The PDK used here is IHP SG13G2 with a modified .lib file: the timing, capacitance and power values were changed, while the .lef, .gds and wire RC files are unchanged. All results below are for the modified .lib, and differ from what the original PDK gives.

==> src/rtl/div_pkg.sv <==
// Shared definitions for the multi-cycle restoring divider.
//   div_state_e : FSM encodings (IDLE, CALC, DONE)
//   DIV_WIDTH   : default operand width
//   DIV_CNT_W   : iteration counter width for the default operand width
package div_pkg;

  localparam int unsigned DIV_WIDTH = 32;
  localparam int unsigned DIV_CNT_W = $clog2(DIV_WIDTH);

  typedef enum logic [1:0] {
    IDLE = 2'd0,
    CALC = 2'd1,
    DONE = 2'd2
  } div_state_e;

endpackage

==> src/rtl/cla_32.sv <==
// WIDTH-bit adder with carry-in and carry-out.
//   i_a, i_b : addends
//   i_cin    : carry-in
//   o_sum    : WIDTH-bit sum
//   o_cout   : carry-out of the MSB
module cla_32 #(
  parameter int unsigned WIDTH = 32
) (
  input  logic [WIDTH-1:0] i_a,
  input  logic [WIDTH-1:0] i_b,
  input  logic             i_cin,
  output logic [WIDTH-1:0] o_sum,
  output logic             o_cout
);

  // Extended by one bit so the carry-out falls out of the top of the sum.
  assign {o_cout, o_sum} = (WIDTH+1)'(i_a) + (WIDTH+1)'(i_b) + (WIDTH+1)'(i_cin);

endmodule

==> src/rtl/sub_32.sv <==
// WIDTH-bit subtractor: a - b computed as a + ~b + 1 on the adder.
//   i_a, i_b : minuend, subtrahend
//   o_diff   : a - b modulo 2^WIDTH
//   o_cout   : 1 = no borrow (a >= b), 0 = borrow
module sub_32 #(
  parameter int unsigned WIDTH = 32
) (
  input  logic [WIDTH-1:0] i_a,
  input  logic [WIDTH-1:0] i_b,
  output logic [WIDTH-1:0] o_diff,
  output logic             o_cout
);

  cla_32 #(.WIDTH(WIDTH)) u_cla (
    .i_a   (i_a),
    .i_b   (~i_b),
    .i_cin (1'b1),
    .o_sum (o_diff),
    .o_cout(o_cout)
  );

endmodule

==> src/rtl/div_32.sv <==
// Multi-cycle restoring divider for MIPS DIV/DIVU (quotient -> LO, remainder -> HI).
// One quotient bit per cycle, MSB first; start/done handshake.
//   clk, rst            : clock, synchronous active-high reset
//   start, sign         : request (accepted in IDLE only), 1 = signed
//   dividend, divisor   : operands, sampled with an accepted start
//   busy, done          : busy in CALC/DONE, done pulses for one cycle
//   div_zero            : divisor was zero, held until next accepted start
//   quotient, remainder : results, held until the next result is produced
// Build option: define DIV_SIGNED_EN to honour sign (abs/negate logic);
// without it every operation is unsigned and sign is ignored.
module div_32
  import div_pkg::*;
#(
  parameter int unsigned WIDTH = DIV_WIDTH
) (
  input  logic             clk,
  input  logic             rst,
  input  logic             start,
  input  logic             sign,
  input  logic [WIDTH-1:0] dividend,
  input  logic [WIDTH-1:0] divisor,
  output logic             busy,
  output logic             done,
  output logic             div_zero,
  output logic [WIDTH-1:0] quotient,
  output logic [WIDTH-1:0] remainder
);

  localparam int unsigned CNT_W = $clog2(WIDTH);

  div_state_e       r_state;
  div_state_e       w_next;
  logic [WIDTH-1:0] r_q;
  logic [WIDTH-1:0] r_rem;
  logic [WIDTH-1:0] r_divisor;
  logic [CNT_W-1:0] r_cnt;
  logic [WIDTH-1:0] w_a_mag;
  logic [WIDTH-1:0] w_b_mag;
  logic [WIDTH-1:0] w_partial;
  logic [WIDTH-1:0] w_trial;
  logic             w_no_borrow;
  logic [WIDTH-1:0] w_rem_nx;
  logic [WIDTH-1:0] w_q_nx;
  logic             w_div0;
  logic             w_last;

  assign w_div0 = (divisor == '0);
  assign w_last = (r_cnt == CNT_W'(WIDTH-1));

`ifdef DIV_SIGNED_EN
  logic r_neg_q;
  logic r_neg_r;
  logic w_neg_q;
  logic w_neg_r;

  // Operand magnitudes; the most-negative value maps to its unsigned bit pattern.
  assign w_a_mag = (sign && dividend[WIDTH-1]) ? (~dividend + WIDTH'(1)) : dividend;
  assign w_b_mag = (sign && divisor[WIDTH-1])  ? (~divisor + WIDTH'(1))  : divisor;
  assign w_neg_q = sign && (dividend[WIDTH-1] ^ divisor[WIDTH-1]);
  assign w_neg_r = sign && dividend[WIDTH-1];
`else
  logic w_unused_sign;

  assign w_a_mag       = dividend;
  assign w_b_mag       = divisor;
  assign w_unused_sign = sign;
`endif

  // Trial subtract of the divisor from the shifted partial remainder.
  assign w_partial = {r_rem[WIDTH-2:0], r_q[WIDTH-1]};

  sub_32 #(.WIDTH(WIDTH)) u_sub (
    .i_a   (w_partial),
    .i_b   (r_divisor),
    .o_diff(w_trial),
    .o_cout(w_no_borrow)
  );

  assign w_rem_nx = w_no_borrow ? w_trial : w_partial;
  assign w_q_nx   = {r_q[WIDTH-2:0], w_no_borrow};

  // Next-state logic.
  always_comb begin
    w_next = r_state;
    case (r_state)
      IDLE:    if (start) w_next = w_div0 ? DONE : CALC;
      CALC:    if (w_last) w_next = DONE;
      DONE:    w_next = IDLE;
      default: w_next = IDLE;
    endcase
  end

  // State, datapath and registered outputs.
  always_ff @(posedge clk) begin
    if (rst) begin
      r_state   <= IDLE;
      r_q       <= '0;
      r_rem     <= '0;
      r_divisor <= '0;
      r_cnt     <= '0;
      busy      <= 1'b0;
      done      <= 1'b0;
      div_zero  <= 1'b0;
      quotient  <= '0;
      remainder <= '0;
`ifdef DIV_SIGNED_EN
      r_neg_q   <= 1'b0;
      r_neg_r   <= 1'b0;
`endif
    end else begin
      r_state <= w_next;
      busy    <= (w_next != IDLE);
      done    <= (w_next == DONE);
      case (r_state)
        IDLE: begin
          if (start) begin
            div_zero <= w_div0;
            if (w_div0) begin
              // Divide-by-zero bypasses CALC and the sign fixup.
              quotient  <= '1;
              remainder <= dividend;
            end else begin
              r_q       <= w_a_mag;
              r_rem     <= '0;
              r_divisor <= w_b_mag;
              r_cnt     <= '0;
`ifdef DIV_SIGNED_EN
              r_neg_q   <= w_neg_q;
              r_neg_r   <= w_neg_r;
`endif
            end
          end
        end
        CALC: begin
          r_q   <= w_q_nx;
          r_rem <= w_rem_nx;
          r_cnt <= r_cnt + CNT_W'(1);
          if (w_last) begin
`ifdef DIV_SIGNED_EN
            quotient  <= r_neg_q ? (~w_q_nx + WIDTH'(1))   : w_q_nx;
            remainder <= r_neg_r ? (~w_rem_nx + WIDTH'(1)) : w_rem_nx;
`else
            quotient  <= w_q_nx;
            remainder <= w_rem_nx;
`endif
          end
        end
        default: ;
      endcase
    end
  end

endmodule

==> config.mk <==
export PLATFORM = ihp-sg13g2
export DESIGN_NAME = div_32
export DESIGN_NICKNAME = d
export VERILOG_FILES = /design/src/rtl/div_pkg.sv /design/src/rtl/cla_32.sv /design/src/rtl/sub_32.sv /design/src/rtl/div_32.sv
export SDC_FILE = /design/constraint.sdc
export NUM_CORES = 1
export LEC_CHECK = 0
export BUFFER_PORTS_ARGS = -buffer_cell sg13g2_buf_2
export CAP_MARGIN = 10
export CORE_MARGIN = 25
export CORE_UTILIZATION = 35
export DETAILED_ROUTE_END_ITERATION = 12
export LIB_FILES = /design/modified/sg13g2_stdcell_typ_1p20V_25C.lib
export PLACE_DENSITY = 0.64
export SETUP_SLACK_MARGIN = 0.5
export SKIP_CTS_REPAIR_TIMING = 1
export SLEW_MARGIN = 20
export SYNTH_ARGS = -nofsm -noshare
export SYNTH_HDL_FRONTEND = slang
export SYNTH_HIERARCHICAL = 1
export SYNTH_SLANG_ARGS = --single-unit
==> constraint.sdc <==
create_clock -name clk -period 2.3 [get_ports clk]
set_clock_uncertainty 0.05 [all_clocks]
set_input_delay 0.23 -clock clk [delete_from_list [all_inputs] [get_ports clk]]
set_output_delay 0.23 -clock clk [all_outputs]
set_load 0.02 [all_outputs]
==> ihp-sg13g2_excerpts/config.mk <==
# Some lines of ihp-sg13g2/config.mk
# A value set with ?= is a default, which the design's own settings replace.
export DONT_USE_CELLS += \
sg13g2_lgcp_1 \
sg13g2_sighold \
sg13g2_slgcp_1 \
sg13g2_dfrbp_2
export MIN_ROUTING_LAYER    ?= Metal2
export MAX_ROUTING_LAYER    ?= Metal5
==> ihp-sg13g2_excerpts/tech.lef <==
# Some lines of ihp-sg13g2/lef/sg13g2_tech.lef
LAYER Metal2
  TYPE ROUTING ;
  DIRECTION VERTICAL ;
  PITCH 0.48 ;
  WIDTH 0.20 ;
END Metal2
LAYER Metal3
  TYPE ROUTING ;
  DIRECTION HORIZONTAL ;
  PITCH 0.42 ;
  WIDTH 0.20 ;
END Metal3
LAYER Metal4
  TYPE ROUTING ;
  DIRECTION VERTICAL ;
  PITCH 0.48 ;
  WIDTH 0.20 ;
END Metal4
LAYER Metal5
  TYPE ROUTING ;
  DIRECTION HORIZONTAL ;
  PITCH 0.42 ;
  WIDTH 0.20 ;
END Metal5
# Some lines of ihp-sg13g2/lef/sg13g2_stdcell.lef
SITE CoreSite
  CLASS CORE ;
  SIZE 0.48 BY 3.78 ;
END CoreSite
==> ihp-sg13g2_excerpts/setRC.tcl <==
# Some lines of ihp-sg13g2/setRC.tcl
# kohm/um and pF/um, for estimates until the routed wires are extracted.
set_layer_rc -layer Metal2 -resistance 2.53519E-03 -capacitance 1.69121E-04
set_layer_rc -layer Metal3 -resistance 1.54329E-03 -capacitance 1.82832E-04
set_layer_rc -layer Metal4 -resistance 6.31424E-04 -capacitance 1.66454E-04
set_layer_rc -layer Metal5 -resistance 6.84051E-04 -capacitance 8.57431E-05
set_wire_rc -signal -resistance 2.07259E-03 -capacitance 1.73072E-04
set_wire_rc -clock -resistance 2.48603E-03 -capacitance 1.44812E-04
==> ihp-sg13g2_excerpts/modified/cells.lib <==
/* Modified .lib (not the original IHP SG13G2 values) */
/* An excerpt, not the whole library; the values are the modified ones that the flow read. It holds,
   for a selection of cell families, the type with the most total area after synthesis (run 1). It
   also covers part of the worst setup path after layout (run 1). Some of that path's arcs have
   their delay table, with only the index points near the path's slews and loads. Of an arc's
   conditions, only those that set its delay on the path are kept. The other tables are samples, cut
   to their first index points. Everything else is left out. */
/* /design/modified/sg13g2_stdcell_typ_1p20V_25C.lib (modified) */
library (sg13g2_stdcell_typ_1p20V_25C) {
  delay_model : table_lookup;
  capacitive_load_unit (1,pf);
  leakage_power_unit : "1pW";
  time_unit : "1ns";
  voltage_unit : "1V";
  nom_voltage : 1.2;
  power_lut_template (POWER_7x7ds1) {
    variable_1 : input_transition_time;
    variable_2 : total_output_net_capacitance;
  }
  lu_table_template (TIMING_DELAY_7x7ds1) {
    variable_1 : input_net_transition;
    variable_2 : total_output_net_capacitance;
  }
  power_lut_template (passive_POWER_7x1ds1) {
    variable_1 : input_transition_time;
  }
  cell (sg13g2_a21oi_2) {
    area : 14.5152;
    pin (Y) {
      direction : "output";
      function : "!((A1*A2)+B1)";
      timing () {
        related_pin : "A1";
        timing_sense : negative_unate;
        timing_type : combinational;
        cell_rise (TIMING_DELAY_7x7ds1) {
          index_1 ("0.0186, 0.0966");
          index_2 ("0.001, 0.0468, 0.078");
          values ( \
            "0.0371396, 0.155312, 0.234032", \
            "0.0585492, 0.183477, 0.262596" \
          );
        }
      }
    }
    pin (A1) {
      direction : "input";
      capacitance : 0.00563865;
    }
    pin (A2) {
      direction : "input";
      capacitance : 0.00589787;
    }
    pin (B1) {
      direction : "input";
      capacitance : 0.00547091;
    }
  }
  cell (sg13g2_a221oi_1) {
    area : 14.5152;
    cell_leakage_power : 64.721;
    pin (Y) {
      direction : "output";
      function : "!((A1*A2)+(B1*B2)+C1)";
    }
    pin (A1) {
      direction : "input";
      capacitance : 0.00287755;
    }
    pin (A2) {
      direction : "input";
      capacitance : 0.0029124;
    }
    pin (B1) {
      direction : "input";
      capacitance : 0.00283679;
    }
    pin (B2) {
      direction : "input";
      capacitance : 0.00292997;
    }
    pin (C1) {
      direction : "input";
      capacitance : 0.00277022;
    }
  }
  cell (sg13g2_and2_1) {
    area : 9.072;
    cell_leakage_power : 103.208;
    pin (X) {
      direction : "output";
      function : "(A*B)";
    }
    pin (A) {
      direction : "input";
      capacitance : 0.00211032;
    }
    pin (B) {
      direction : "input";
      capacitance : 0.00210498;
    }
  }
  cell (sg13g2_and2_2) {
    area : 10.8864;
    pin (X) {
      direction : "output";
      function : "(A*B)";
      timing () {
        related_pin : "B";
        timing_sense : positive_unate;
        timing_type : combinational;
        cell_fall (TIMING_DELAY_7x7ds1) {
          index_1 ("0.0186, 0.0966");
          index_2 ("0.001, 0.0468");
          values ( \
            "0.0528929, 0.0988114", \
            "0.0810437, 0.127578" \
          );
        }
      }
    }
    pin (A) {
      direction : "input";
      capacitance : 0.00210707;
    }
    pin (B) {
      direction : "input";
      capacitance : 0.00211917;
    }
  }
  cell (sg13g2_buf_1) {
    area : 7.2576;
    cell_leakage_power : 89.3568;
    pin (X) {
      direction : "output";
      function : "A";
    }
    pin (A) {
      direction : "input";
      capacitance : 0.00172018;
    }
  }
  cell (sg13g2_buf_8) {
    area : 23.5872;
    pin (X) {
      direction : "output";
      function : "A";
      timing () {
        related_pin : "A";
        timing_sense : positive_unate;
        timing_type : combinational;
        cell_fall (TIMING_DELAY_7x7ds1) {
          index_1 ("0.0186, 0.0966");
          index_2 ("0.001, 0.1872");
          values ( \
            "0.0605192, 0.123441", \
            "0.0961901, 0.160273" \
          );
        }
      }
    }
    pin (A) {
      direction : "input";
      capacitance : 0.00650999;
    }
  }
  cell (sg13g2_dfrbpq_1) {
    area : 48.9888;
    cell_leakage_power : 342.046;
    pin (Q) {
      direction : "output";
      function : "IQ";
    }
    pin (CLK) {
      direction : "input";
      capacitance : 0.00188338;
      internal_power () {
        rise_power (passive_POWER_7x1ds1) {
          index_1 ("0.0186, 0.0966");
          values ( \
            "0.00806416, 0.00778216" \
          );
        }
      }
    }
    pin (D) {
      direction : "input";
      capacitance : 0.000965342;
    }
    pin (RESET_B) {
      direction : "input";
      capacitance : 0.00345893;
    }
    ff (IQ,IQN) {
      clear : "RESET_B'";
      clocked_on : "CLK";
      next_state : "D";
    }
  }
  cell (sg13g2_dfrbpq_2) {
    area : 50.8032;
    pin (Q) {
      direction : "output";
      function : "IQ";
      timing () {
        related_pin : "CLK";
        timing_sense : non_unate;
        timing_type : rising_edge;
        cell_rise (TIMING_DELAY_7x7ds1) {
          index_1 ("0.0186, 0.0966, 0.174");
          index_2 ("0.001, 0.0468, 0.078");
          values ( \
            "0.125609, 0.179434, 0.212103", \
            "0.153771, 0.207589, 0.240233", \
            "0.173036, 0.226842, 0.259456" \
          );
        }
      }
    }
    pin (CLK) {
      direction : "input";
      capacitance : 0.00188976;
    }
    pin (D) {
      direction : "input";
      capacitance : 0.00096783;
    }
    pin (RESET_B) {
      direction : "input";
      capacitance : 0.00348889;
    }
    ff (IQ,IQN) {
      clear : "RESET_B'";
      clocked_on : "CLK";
      next_state : "D";
    }
  }
  cell (sg13g2_inv_1) {
    area : 5.4432;
    cell_leakage_power : 49.1425;
    pin (Y) {
      direction : "output";
      function : "!(A)";
    }
    pin (A) {
      direction : "input";
      capacitance : 0.00186384;
    }
  }
  cell (sg13g2_inv_4) {
    area : 10.8864;
    pin (Y) {
      direction : "output";
      function : "!(A)";
      timing () {
        related_pin : "A";
        timing_sense : negative_unate;
        timing_type : combinational;
        cell_fall (TIMING_DELAY_7x7ds1) {
          index_1 ("0.0186, 0.0966");
          index_2 ("0.001, 0.0936");
          values ( \
            "0.0123611, 0.0548069", \
            "0.024305, 0.0894345" \
          );
        }
      }
    }
    pin (A) {
      direction : "input";
      capacitance : 0.00729372;
    }
  }
  cell (sg13g2_mux2_1) {
    area : 18.144;
    cell_leakage_power : 113.316;
    pin (X) {
      direction : "output";
      function : "(!S*A0)+(S*A1)";
      timing () {
        related_pin : "A0";
        timing_sense : positive_unate;
        timing_type : combinational;
        cell_rise (TIMING_DELAY_7x7ds1) {
          index_1 ("0.0186, 0.0966");
          index_2 ("0.001, 0.0234");
          values ( \
            "0.0536561, 0.101618", \
            "0.0777754, 0.125964" \
          );
        }
      }
    }
    pin (A0) {
      direction : "input";
      capacitance : 0.00241908;
    }
    pin (A1) {
      direction : "input";
      capacitance : 0.00250961;
    }
    pin (S) {
      direction : "input";
      capacitance : 0.00439377;
    }
  }
  cell (sg13g2_nand2_1) {
    area : 7.2576;
    cell_leakage_power : 57.6844;
    pin (Y) {
      direction : "output";
      function : "!(A*B)";
      internal_power () {
        related_pin : "B";
        rise_power (POWER_7x7ds1) {
          index_1 ("0.0186, 0.0966");
          index_2 ("0.001, 0.0234, 0.039");
          values ( \
            "0.00226342, 0.00243461, 0.00240597", \
            "0.00208641, 0.00227666, 0.00228269" \
          );
        }
      }
    }
    pin (A) {
      direction : "input";
      capacitance : 0.00242418;
    }
    pin (B) {
      direction : "input";
      capacitance : 0.00250162;
    }
  }
  cell (sg13g2_nand4_1) {
    area : 10.8864;
    pin (Y) {
      direction : "output";
      function : "!(A*B*C*D)";
      timing () {
        related_pin : "D";
        timing_sense : negative_unate;
        timing_type : combinational;
        cell_rise (TIMING_DELAY_7x7ds1) {
          index_1 ("0.0186, 0.0966, 0.174");
          index_2 ("0.001, 0.0234");
          values ( \
            "0.0201643, 0.0590684", \
            "0.0398713, 0.0849346", \
            "0.0516581, 0.10644" \
          );
        }
      }
    }
    pin (A) {
      direction : "input";
      capacitance : 0.00241167;
    }
    pin (B) {
      direction : "input";
      capacitance : 0.00252869;
    }
    pin (C) {
      direction : "input";
      capacitance : 0.00254442;
    }
    pin (D) {
      direction : "input";
      capacitance : 0.00251945;
    }
  }
  cell (sg13g2_nor2_1) {
    area : 7.2576;
    cell_leakage_power : 55.5587;
    pin (Y) {
      direction : "output";
      function : "!(A+B)";
    }
    pin (A) {
      direction : "input";
      capacitance : 0.00291905;
    }
    pin (B) {
      direction : "input";
      capacitance : 0.0028023;
    }
  }
  cell (sg13g2_nor2_2) {
    area : 10.8864;
    pin (Y) {
      direction : "output";
      function : "!(A+B)";
      timing () {
        related_pin : "B";
        timing_sense : negative_unate;
        timing_type : combinational;
        cell_fall (TIMING_DELAY_7x7ds1) {
          index_1 ("0.174, 0.3294");
          index_2 ("0.001, 0.0234");
          values ( \
            "0.0252625, 0.0586893", \
            "0.0315006, 0.0781841" \
          );
        }
      }
    }
    pin (A) {
      direction : "input";
      capacitance : 0.00557119;
    }
    pin (B) {
      direction : "input";
      capacitance : 0.00538015;
    }
  }
  cell (sg13g2_o21ai_1) {
    area : 9.072;
    cell_leakage_power : 72.1848;
    pin (Y) {
      direction : "output";
      function : "!((A1+A2)*B1)";
      timing () {
        related_pin : "B1";
        timing_sense : negative_unate;
        timing_type : combinational;
        when : "(!A1 * A2)";
        cell_fall (TIMING_DELAY_7x7ds1) {
          index_1 ("0.0186, 0.0966");
          index_2 ("0.001, 0.0234");
          values ( \
            "0.0183195, 0.0752526", \
            "0.0307912, 0.098943" \
          );
        }
      }
      internal_power () {
        related_pin : "B1";
        rise_power (POWER_7x7ds1) {
          index_1 ("0.0186, 0.0966");
          index_2 ("0.001, 0.0234, 0.039");
          values ( \
            "0.00134639, 0.00175468, 0.00174862", \
            "0.00122446, 0.00156704, 0.00159802" \
          );
        }
      }
    }
    pin (A1) {
      direction : "input";
      capacitance : 0.0030344;
    }
    pin (A2) {
      direction : "input";
      capacitance : 0.00300654;
    }
    pin (B1) {
      direction : "input";
      capacitance : 0.00288867;
    }
  }
  cell (sg13g2_or2_1) {
    area : 9.072;
    pin (X) {
      direction : "output";
      function : "(A+B)";
      timing () {
        related_pin : "A";
        timing_sense : positive_unate;
        timing_type : combinational;
        cell_fall (TIMING_DELAY_7x7ds1) {
          index_1 ("0.0186, 0.0966");
          index_2 ("0.001, 0.0234");
          values ( \
            "0.0741826, 0.125901", \
            "0.0976704, 0.150046" \
          );
        }
      }
    }
    pin (A) {
      direction : "input";
      capacitance : 0.00180219;
    }
    pin (B) {
      direction : "input";
      capacitance : 0.0016769;
    }
  }
  cell (sg13g2_or4_1) {
    area : 14.5152;
    cell_leakage_power : 103.01;
    pin (X) {
      direction : "output";
      function : "(A+B+C+D)";
    }
    pin (A) {
      direction : "input";
      capacitance : 0.00188913;
    }
    pin (B) {
      direction : "input";
      capacitance : 0.00182292;
    }
    pin (C) {
      direction : "input";
      capacitance : 0.001799;
    }
    pin (D) {
      direction : "input";
      capacitance : 0.00173907;
    }
  }
  cell (sg13g2_tiehi) {
    area : 7.2576;
    cell_leakage_power : 40.6463;
    pin (L_HI) {
      direction : "output";
      function : "1";
    }
  }
  cell (sg13g2_xnor2_1) {
    area : 14.5152;
    cell_leakage_power : 103.227;
    pin (Y) {
      direction : "output";
      function : "!(A^B)";
      timing () {
        related_pin : "A";
        timing_sense : non_unate;
        timing_type : combinational;
        cell_rise (TIMING_DELAY_7x7ds1) {
          index_1 ("0.0186, 0.0966");
          index_2 ("0.001, 0.0234");
          values ( \
            "0.0271981, 0.0932075", \
            "0.0409689, 0.109291" \
          );
        }
      }
    }
    pin (A) {
      direction : "input";
      capacitance : 0.00455365;
    }
    pin (B) {
      direction : "input";
      capacitance : 0.00412153;
    }
  }
}
# results with the modified .lib
* The excerpt's cells in the synthesized netlist (run 1)
Cells by type:
- dfrbpq_1 | number 168, area 8230.1 um^2
- nand2_1 | number 222, area 1611.2 um^2
- o21ai_1 | number 156, area 1415.2 um^2
- a221oi_1 | number 75, area 1088.6 um^2
- inv_1 | number 118, area 642.3 um^2
- xnor2_1 | number 42, area 609.6 um^2
- nor2_1 | number 69, area 500.8 um^2
- nand4_1 | number 44, area 479.0 um^2
- or4_1 | number 30, area 435.5 um^2
- buf_1 | number 56, area 406.4 um^2
- or2_1 | number 39, area 353.8 um^2
- inv_4 | number 32, area 348.4 um^2
- buf_8 | number 8, area 188.7 um^2
- and2_1 | number 10, area 90.7 um^2
- a21oi_2 | number 6, area 87.1 um^2
- mux2_1 | number 2, area 36.3 um^2
- tiehi | number 2, area 14.5 um^2
- other types (16) | number 246, area 2574.4 um^2
- all cells | number 1325, area 19112.7 um^2

* Worst setup path after layout (run 1), arc by arc
Extracted parasitics: loads include the wires, and delays are computed at the effective capacitance, not at the whole load.
Start of the path: kind register -> register, launch clock arrival 0.3147 ns
Arcs:
- dfrbpq_2 | pins CLK->Q, edge in and out rise->rise, wire delay to the input 0.0000 ns, input transition 0.0261 ns, fanout 2, output load 0.0102 pF, cell delay 0.1391 ns
- inv_4 | pins A->Y, edge in and out rise->fall, wire delay to the input 0.0000 ns, input transition 0.0263 ns, fanout 4, output load 0.0126 pF, cell delay 0.0191 ns
- and2_2 | pins B->X, edge in and out fall->fall, wire delay to the input 0.0001 ns, input transition 0.0127 ns, fanout 3, output load 0.0116 pF, cell delay 0.0613 ns
- a221oi_1 | pins B2->Y, edge in and out fall->rise, wire delay to the input 0.0001 ns, input transition 0.0230 ns, fanout 1, output load 0.0050 pF, cell delay 0.1256 ns
- a221oi_1 | pins B1->Y, edge in and out rise->fall, wire delay to the input 0.0001 ns, input transition 0.1122 ns, fanout 2, output load 0.0077 pF, cell delay 0.0990 ns
- a221oi_1 | pins C1->Y, edge in and out fall->rise, wire delay to the input 0.0001 ns, input transition 0.0806 ns, fanout 2, output load 0.0123 pF, cell delay 0.1470 ns
- nor2_2 | pins B->Y, edge in and out rise->fall, wire delay to the input 0.0002 ns, input transition 0.1850 ns, fanout 3, output load 0.0124 pF, cell delay 0.0430 ns
- a221oi_1 | pins B2->Y, edge in and out fall->rise, wire delay to the input 0.0002 ns, input transition 0.0305 ns, fanout 1, output load 0.0030 pF, cell delay 0.1127 ns
- buf_2 | pins A->X, edge in and out rise->rise, wire delay to the input 0.0000 ns, input transition 0.0928 ns, fanout 4, output load 0.0269 pF, cell delay 0.1261 ns
- a21oi_2 | pins A1->Y, edge in and out rise->fall, wire delay to the input 0.0012 ns, input transition 0.0630 ns, fanout 2, output load 0.0110 pF, cell delay 0.0651 ns
- a21oi_2 | pins B1->Y, edge in and out fall->rise, wire delay to the input 0.0002 ns, input transition 0.0490 ns, fanout 1, output load 0.0084 pF, cell delay 0.0634 ns
- nor3_2 | pins C->Y, edge in and out rise->fall, wire delay to the input 0.0001 ns, input transition 0.0550 ns, fanout 2, output load 0.0174 pF, cell delay 0.0285 ns
- a21oi_2 | pins A1->Y, edge in and out fall->rise, wire delay to the input 0.0004 ns, input transition 0.0227 ns, fanout 2, output load 0.0104 pF, cell delay 0.0627 ns
- a21oi_2 | pins A1->Y, edge in and out rise->fall, wire delay to the input 0.0001 ns, input transition 0.0588 ns, fanout 4, output load 0.0227 pF, cell delay 0.0870 ns
- buf_8 | pins A->X, edge in and out fall->fall, wire delay to the input 0.0002 ns, input transition 0.0747 ns, fanout 3, output load 0.0145 pF, cell delay 0.0908 ns
- buf_4 | pins A->X, edge in and out fall->fall, wire delay to the input 0.0001 ns, input transition 0.0220 ns, fanout 8, output load 0.0417 pF, cell delay 0.0883 ns
- buf_8 | pins A->X, edge in and out fall->fall, wire delay to the input 0.0006 ns, input transition 0.0434 ns, fanout 3, output load 0.0109 pF, cell delay 0.0752 ns
- nand2_1 | pins A->Y, edge in and out fall->rise, wire delay to the input 0.0001 ns, input transition 0.0198 ns, fanout 1, output load 0.0050 pF, cell delay 0.0204 ns
- o21ai_1 | pins B1->Y, edge in and out rise->fall, wire delay to the input 0.0000 ns, input transition 0.0195 ns, fanout 2, output load 0.0094 pF, cell delay 0.0398 ns
- nand4_1 | pins D->Y, edge in and out fall->rise, wire delay to the input 0.0001 ns, input transition 0.0436 ns, fanout 1, output load 0.0037 pF, cell delay 0.0314 ns
- o21ai_1 | pins B1->Y, edge in and out rise->fall, wire delay to the input 0.0000 ns, input transition 0.0292 ns, fanout 1, output load 0.0021 pF, cell delay 0.0228 ns
- or2_1 | pins A->X, edge in and out fall->fall, wire delay to the input 0.0000 ns, input transition 0.0284 ns, fanout 1, output load 0.0016 pF, cell delay 0.0786 ns
At the end point: arrival 1.9454 ns, data required time 2.4791 ns, path slack 0.5337 ns

# results with the modified .lib
==> impl_metrics.yaml, run 1 <==
run:
  drv_cap: 0
detailed_routing:
  drc: 0
  drtIter0Drc: 487
  wl_per_cell_um: 23.4
  vias: 10101
  dr.pass1.iters: 5
  drt-vias-per-instance: 5.64
  ant_nets: 0
  wl_um: 41900
power:
  pwr_density_cell_nw_per_um2: 327
  p_leak_nw: 1370
  irDropWorstVdd_mv: 11.5
floorplan:
  die_height_um: 284
  start_util: 0.356
  io_pins: 135
  placementRows: 61
  core_um2: 53700
  dieArea_um2: 80500
  tapCellCount: 0
  dieWidth_um: 284
sta:
  setup-tns-final_ps: 0
  finalCritPeriodShare: 0.768
  fin_crit_ps: 1770
  rsz0062_at_grt: "true"
  max_freq_mhz: 566
  fanout_violations: 1
  holdWs_ps: 13.3
  tightest_slew_ps: 351
  slew_violations: 0
  setup_viol: 0
  hold_viol_final: 0
  timing.slew.headroom: 0.860
setup_path:
  worstSetupStartpointType: "flop"
  cpMaxStageDelayCell: "a221oi_1"
  cp_num_buf_inv: 5
  critPathMaxFanout: 8
  cp_slowest_stage_delay_ps: 150
  crit_type: "reg2reg"
  endpoint_kind: "flop"
  cp-startpoint: "r_divisor[6]"
  crit_required_ps: 2480
  crit_chain: "inv_4 > and2_2 > a221oi_1 > a221oi_1 > a221oi_1 > nor2_2 > a221oi_1 > buf_2 > a21oi_2 > a21oi_2 > nor3_2 > a21oi_2 > a21oi_2 > buf_8 > buf_4 > buf_8 > nand2_1 > o21ai_1 > nand4_1 > o21ai_1 > or2_1"
  critPathArrivalTime_ps: 1950
  crit_family: "compound AO/OA/AOI/OAI gates"
  reg2reg_from: "r_divisor[6]"
yosys:
  yosysTopAreaCell: "dfrbpq_1"
  synth_seq_area_share: 0.431
  synth.area.top_cells: "dfrbpq_1, nand2_1, o21ai_1"
  yosys.area.top_type_share: 0.431
  yosysMostFrequentCell: "nand2_1"
  yosys-top-cells-count: "nand2_1, dfrbpq_1, o21ai_1"
  synth_area_um2: 19100
  synthCells: 1325
  ys_ff_latch: 168
  ys.flop_type: "dfrbpq_1"
  yosys_warnings: 5
  synth.avg_cell_area_um2: 14.4
  synth_cell_type_count: 33
cts:
  clock_sinks: 168
  clk_latency_ps: 320
  cts.clk_slew.worst_paths_ps: 30
  root_buffer: "buf_8"
  cts_tree: "done"
  htreeDepth: 5
  cts_buffers: 49
  cts.path.max_buffers: 3
grt:
  grt_start_max_net_pins: 17
  antenna_found_initial: 0
  grt_pass1_vias: 10078
  track_usage: 0.0669
  gr-total-overflow: 0
  grt_pass1_wl_um: 64500
hold_path:
  hold_path.startpoint: "divisor[31]"
  hold_class: "in2reg"
placement:
  gp_congestion: 0.526
  dp_hpwl_um: 33500
  portBuffers: 133
finish:
  drive_above_1_share: 0.146
  syn2layout_area_growth_pct: 26.6
  num-nets-final: 1854
  n_antenna_cell: 0
status:
  violations: "max-fanout violations"
  status: "finished, violations left"
==> cell type report <==
cell class / instances / area, um2
fill: 3342 / 29500
sequential: 168 / 8240
timing repair buffer: 349 / 3270
clock buffer: 57 / 1580
inverter: 150 / 991
tie: 172 / 1250
multi-input combinational: 896 / 8880
==> path summary, 6_finish.rpt <==
| path | end | slack (ps) | cells past startpoint |
|---|---|---|---|
| worst max-delay path | remainder[28] | 530 | 21 |
| worst min-delay path | r_divisor[31] | 10 | 3 |
| worst max register to register | remainder[28] | 530 | 21 |
| worst min register to register | quotient[18] | 160 | 2 |
==> cell families (layout without fill, tap and decap cells) <==
kind of cell / after synthesis / count (layout) / share of synthesized area
and+or+nand+nor: 487 / 487 / 0.221
AOI/OAI and AO/OA: 342 / 342 / 0.190
buffers and inverters: 259 / 556 / 0.107
DFF: 168 / 168 / 0.431
xor gates and xnor gates: 65 / 65 / 0.0494
other: 2 / 172 / 0.000759
muxes: 2 / 2 / 0.00190
==> layout by cell type, fill, tap and decap left out, types with 3 or more instances in the layout <==
cell type,Yosys,routed
a21o_1,20,20
a21oi_1,79,76
a21oi_2,6,9
a221oi_1,75,75
a22oi_1,6,6
and2_1,10,9
and3_1,3,3
and4_1,5,5
buf_1,56,166
buf_16,0,17
buf_2,37,145
buf_4,8,5
buf_8,8,40
dfrbpq_1,168,163
dfrbpq_2,0,5
dlygate4sd3_1,0,33
inv_1,118,118
inv_4,32,32
nand2_1,222,219
nand2_2,0,3
nand2b_1,12,12
nand3_1,15,15
nand4_1,44,44
nor2_1,69,68
nor3_1,14,13
nor4_1,17,16
o21ai_1,156,156
or2_1,39,39
or4_1,30,30
tiehi,2,172
xnor2_1,42,42
xor2_1,23,23
==> flip-flops by register name, indices dropped and copies added, names as in the netlist <==
signal     count
div_zero       1
r_cnt          5
r_state        2
quotient      32
r_q           32
busy           1
r_rem         31
r_divisor     32
remainder     32
==> worst reg2reg max path, delay by kind of cell, from the launching register on <==
kind	cells	stage delay (ps)
simple gates	6	260
compound gates	10	830
buf+inv	5	410
flops	1	140
==> routing by layer <==
layer   routed length [um]  global-route usage
Metal5                   3                   0
Metal4                 717                   0
Metal3               20400               0.117
Metal2               20800               0.154
==> metrics by stage <==
stage                     cell area (um2)  total power, mW  cells  setup WS, ps  utilization
final                               24200             7.92   1792           534        0.451
after global routing                24200             8.34   1792           417        0.451
after CTS                           23200             7.58   1730           203        0.432
after detailed placement            21600             4.80   1673           196        0.403
after global placement              21600             4.76   1673           246        0.403
after floorplan                     20300             4.34   1495           547            -
==> report_power, final <==
part	internal [mW]	switching [mW]
Combinational	0.980	1.02
Clock	1.95	0.807
Sequential	3.06	0.102
Total	5.99	1.93
Power figures use the tool's default switching activity.
==> run 2: changes to the inputs <==
Clock period 2.3 ns to 1.81 ns, I/O delays scaled along.
# results with the modified .lib
==> impl_metrics.yaml, run 2 (synthesized netlist as in run 1, its figures left out) <==
placement:
  portBuffers: 133
  gp_congestion: 0.525
  placedCellCount: 1707
  dp_slack_ps: -47.3
  dp_hpwl_um: 33800
finish:
  multi_input_area_um2: 8870
  layout_common_cells: "nand2_1, buf_1, tiehi"
  syn2layout_area_growth_pct: 30.3
  n_antenna_cell: 0
  drive_above_1_share: 0.140
  num-nets-final: 1902
  final_util: 0.464
  final_cells: 1840
  fill_cells: 3293
  ff_latch_area_um2: 8230
  mostFrequentLayoutCell: "nand2_1"
detailed_routing:
  dr.pass1.iters: 4
  drc: 0
  ant_nets: 0
  drt-vias-per-instance: 5.63
  vias: 10356
  drtIter0Drc: 519
  wl_per_cell_um: 23.2
  wl_um: 42600
setup_path:
  crit_required_ps: 1990
  reg2reg_to: "remainder[10]"
  endpoint_kind: "flop"
  crit_type: "reg2reg"
  worstSetupStartpointType: "flop"
  reg2reg_from: "r_divisor[6]"
  critPathMaxFanout: 6
  worstRegToRegCells: 19
  critPathArrivalTime_ps: 2010
  reg2reg_setup_slack_ps: -30
sta:
  timing.slew.headroom: 0.866
  setup_viol: 12
  finalCritPeriodShare: 1.02
  rsz0062_at_grt: "true"
  fin_crit_ps: 1840
  max_freq_mhz: 544
  layout_setup_ws_ps: -28.3
  tightest_slew_ps: 336
  fanout_violations: 1
  slew_violations: 0
  hold_viol_final: 0
floorplan:
  dieArea_um2: 80500
  placementRows: 61
  io_pins: 135
  die_height_um: 284
  core_um2: 53700
  dieWidth_um: 284
  start_util: 0.356
  tapCellCount: 0
hold_path:
  whs_endpoint: "r_cnt[1]"
  worstHoldPathCells: 3
  hold_path.startpoint: "rst"
  hold_class: "in2reg"
cts:
  clock_sinks: 168
  clk_latency_ps: 310
  cts.clk_slew.worst_paths_ps: 30
  root_buffer: "buf_8"
  cts_buffers: 49
  cts_tree: "done"
  htreeDepth: 5
  cts.path.max_buffers: 3
grt:
  track_usage: 0.0672
  grt_pass1_vias: 10193
  grt_start_max_net_pins: 17
  antenna_found_initial: 0
  grt_pass1_wl_um: 64800
  gr-total-overflow: 0
power:
  pwr_density_cell_nw_per_um2: 410
  p_leak_nw: 1350
  irDropWorstVdd_mv: 9.96
  power_mw: 10.2
status:
  status: "finished, violations left"
  violations: "max-fanout violations, negative setup slack"
run:
  drv_cap: 0
==> run 2: worst max-delay path by stage <==
stage                    endpoint          from  cells past startpoint  slack (ps)
floorplan           remainder[22]  r_divisor[2]                     19         150
CTS                 remainder[25]  r_divisor[6]                     19         -80
detailed placement  remainder[25]  r_divisor[6]                     19         -50
finish              remainder[10]  r_divisor[6]                     19         -30
global placement     remainder[2]  r_divisor[7]                     20          20
global route        remainder[10]  r_divisor[6]                     19        -190
==> run 2: layer usage <==
metal,routed length (um),track usage,vias up
Metal3,21000,0.122,212
Metal5,22,0,-
Metal1,-,-,5509
Metal4,1030,0.0000530,2
Metal2,20500,0.149,4633
==> run 2: worst max-delay path: stages, from the launching register on <==
cell	delay, ps
dfrbpq_2	140
inv_4	20
and2_2	60
a221oi_1	140
a221oi_1	110
a221oi_1	160
nor2_1	50
a221oi_1	120
buf_2	120
a21oi_2	60
a21oi_2	70
nor3_2	30
a21oi_2	80
a21oi_2	100
buf_8	110
buf_8	80
o21ai_1	90
nand4_1	70
o21ai_1	30
or2_1	60
==> run 2: power breakdown <==
group | internal [mW] | switching (mW)
logic | 1.38 | 1.33
registers | 3.88 | 0.129
clock network | 2.48 | 1.02
total | 7.74 | 2.47
==> run 2: metrics by stage <==
| step | setup TNS (ps) | instance area, um2 | hold slack (ps) |
|---|---|---|---|
| 6_report | -146 | 24900 | 33.7 |
| 5_1_grt | -7170 | 24900 | 13.1 |
| 4_1_cts | -1440 | 23500 | -65.6 |
| 3_5_place_dp | -616 | 21900 | 153 |
| 3_3_place_gp | 0 | 21900 | 152 |
| 2_1_floorplan | 0 | 20400 | 146 |
==> run 2: final cells by class <==
type	instances	share of cell area
clock buffers	57	0.0633
multi-input cells	896	0.356
repair buffers	397	0.160
tie cells	172	0.0501
flip-flops and latches	168	0.331
inverters	150	0.0398
==> run 3: changes to the inputs <==
Settings changed: CELL_PAD_IN_SITES_DETAIL_PLACEMENT from default to 0, CELL_PAD_IN_SITES_GLOBAL_PLACEMENT from default to 1, PLACE_DENSITY 0.64 to 0.76.
# results with the modified .lib
==> impl_metrics.yaml, run 3 (synthesized netlist as in run 1, its figures left out) <==
status:
  violations: "max-fanout violations, negative setup slack"
  status: "finished, violations left"
cts:
  clock_sinks: 168
  clk_latency_ps: 320
  root_buffer: "buf_8"
  cts_buffers: 49
  cts.clk_slew.worst_paths_ps: 30
  cts.path.max_buffers: 3
  cts_tree: "done"
  htreeDepth: 5
sta:
  timing.slew.headroom: 0.854
  setup_viol: 1
  rsz0062_at_grt: "true"
  fanout_violations: 1
  layout_setup_ws_ps: -20.8
  slew_violations: 0
  hold_viol_final: 0
  setup-tns-final_ps: -20.8
  tightest_slew_ps: 366
  max_freq_mhz: 546
  fin_crit_ps: 1830
  finalCritPeriodShare: 1.01
detailed_routing:
  wl_per_cell_um: 23.1
  drt-vias-per-instance: 5.51
  ant_nets: 0
  wl_um: 43300
  dr.pass1.iters: 5
  drtIter0Drc: 530
  drc: 0
  vias: 10311
floorplan:
  dieArea_um2: 80500
  core_um2: 53700
  die_height_um: 284
  dieWidth_um: 284
  start_util: 0.356
  io_pins: 135
  placementRows: 61
  tapCellCount: 0
grt:
  grt_pass1_vias: 10458
  grt_start_max_net_pins: 17
  antenna_found_initial: 0
  gr-total-overflow: 0
  track_usage: 0.0686
  grt_pass1_wl_um: 65800
setup_path:
  worstSetupStartpointType: "flop"
  endpoint_kind: "flop"
  cpMaxStageDelayCell: "dfrbpq_2"
  cp_slowest_stage_delay_ps: 140
  crit_required_ps: 2000
  crit_chain: "inv_4 > and2_2 > a221oi_1 > a221oi_1 > a221oi_1 > buf_2 > nor2_2 > a221oi_1 > buf_2 > a21oi_2 > a21oi_2 > nor3_2 > a21oi_2 > a21oi_2 > buf_8 > buf_8 > mux2_1 > nand4_1 > o21ai_1 > or2_1"
  critPathMaxFanout: 4
  critPathArrivalTime_ps: 2020
  crit_type: "reg2reg"
run:
  drv_cap: 0
finish:
  layout_common_cells: "nand2_1, buf_1, tiehi"
  fill_cells: 3228
  fin_area_um2: 25300
  num-nets-final: 1935
  syn2layout_area_growth_pct: 32.2
  multi_input_area_um2: 8890
  ff_latch_area_um2: 8230
  drive_above_1_share: 0.144
  final_util: 0.471
  n_antenna_cell: 0
  mostFrequentLayoutCell: "nand2_1"
placement:
  portBuffers: 133
  gp_congestion: 0.532
  dp_hpwl_um: 34200
  dpl_cell_area_um2: 22100
  dp_slack_ps: -24.4
power:
  power_mw: 10.4
  p_leak_nw: 1350
  pwr_density_cell_nw_per_um2: 413
  irDropWorstVdd_mv: 20.9
hold_path:
  hold_class: "in2reg"
-- run 3: cell types whose count changed in the layout (fill, tap and decap cells not counted), sizes merged --
cell	delta
dlygate4sd3	-1
buf	+34
-- run 3: through the flow --
step | hold WS [ps] | std cells
3_5_place_dp | 153 | 1736
3_3_place_gp | 151 | 1736
4_1_cts | -80.8 | 1793
2_1_floorplan | 146 | 1495
5_1_grt | 5.65 | 1873
6_report | 26.0 | 1873
-- run 3: worst max-delay path: cells and delay by family (launching register included) --
kind | cells | cell delay, ps
buffers and inverters | 5 | 430
AOI/OAI and AO/OA | 9 | 790
muxes | 1 | 100
and+or+nand+nor | 5 | 230
DFF | 1 | 140
-- run 3: worst paths after layout --
path | startpoint | end | slack [ps] | cells after the start
setup / recovery | r_divisor[6] | remainder[0] | -20 | 20
hold / removal | rst | r_cnt[1] | 30 | 3
setup reg to reg | r_divisor[6] | remainder[0] | -20 | 20
hold reg to reg | quotient[6] | quotient[6] | 160 | 2
-- run 3: final cells by class --
class | instances | area share
tie cells | 172 | 0.0494
inverters | 150 | 0.0392
repair buffers | 430 | 0.172
multi-input cells | 896 | 0.352
clock buffers | 57 | 0.0624
flip-flops and latches | 168 | 0.326
-- run 3: routing by layer --
metal | GRT usage | up-vias | routed length (um)
Metal3 | 0.123 | 181 | 20800
Metal4 | 0.00138 | 2 | 998
Metal1 | - | 5589 | -
Metal2 | 0.153 | 4539 | 21500
Metal5 | 0 | - | 12
-- run 3: report_power, final --
part | total, mW | switching (mW) | internal, mW
combinational | 2.93 | 1.36 | 1.57
sequential | 4.00 | 0.120 | 3.88
clock | 3.51 | 1.03 | 2.48
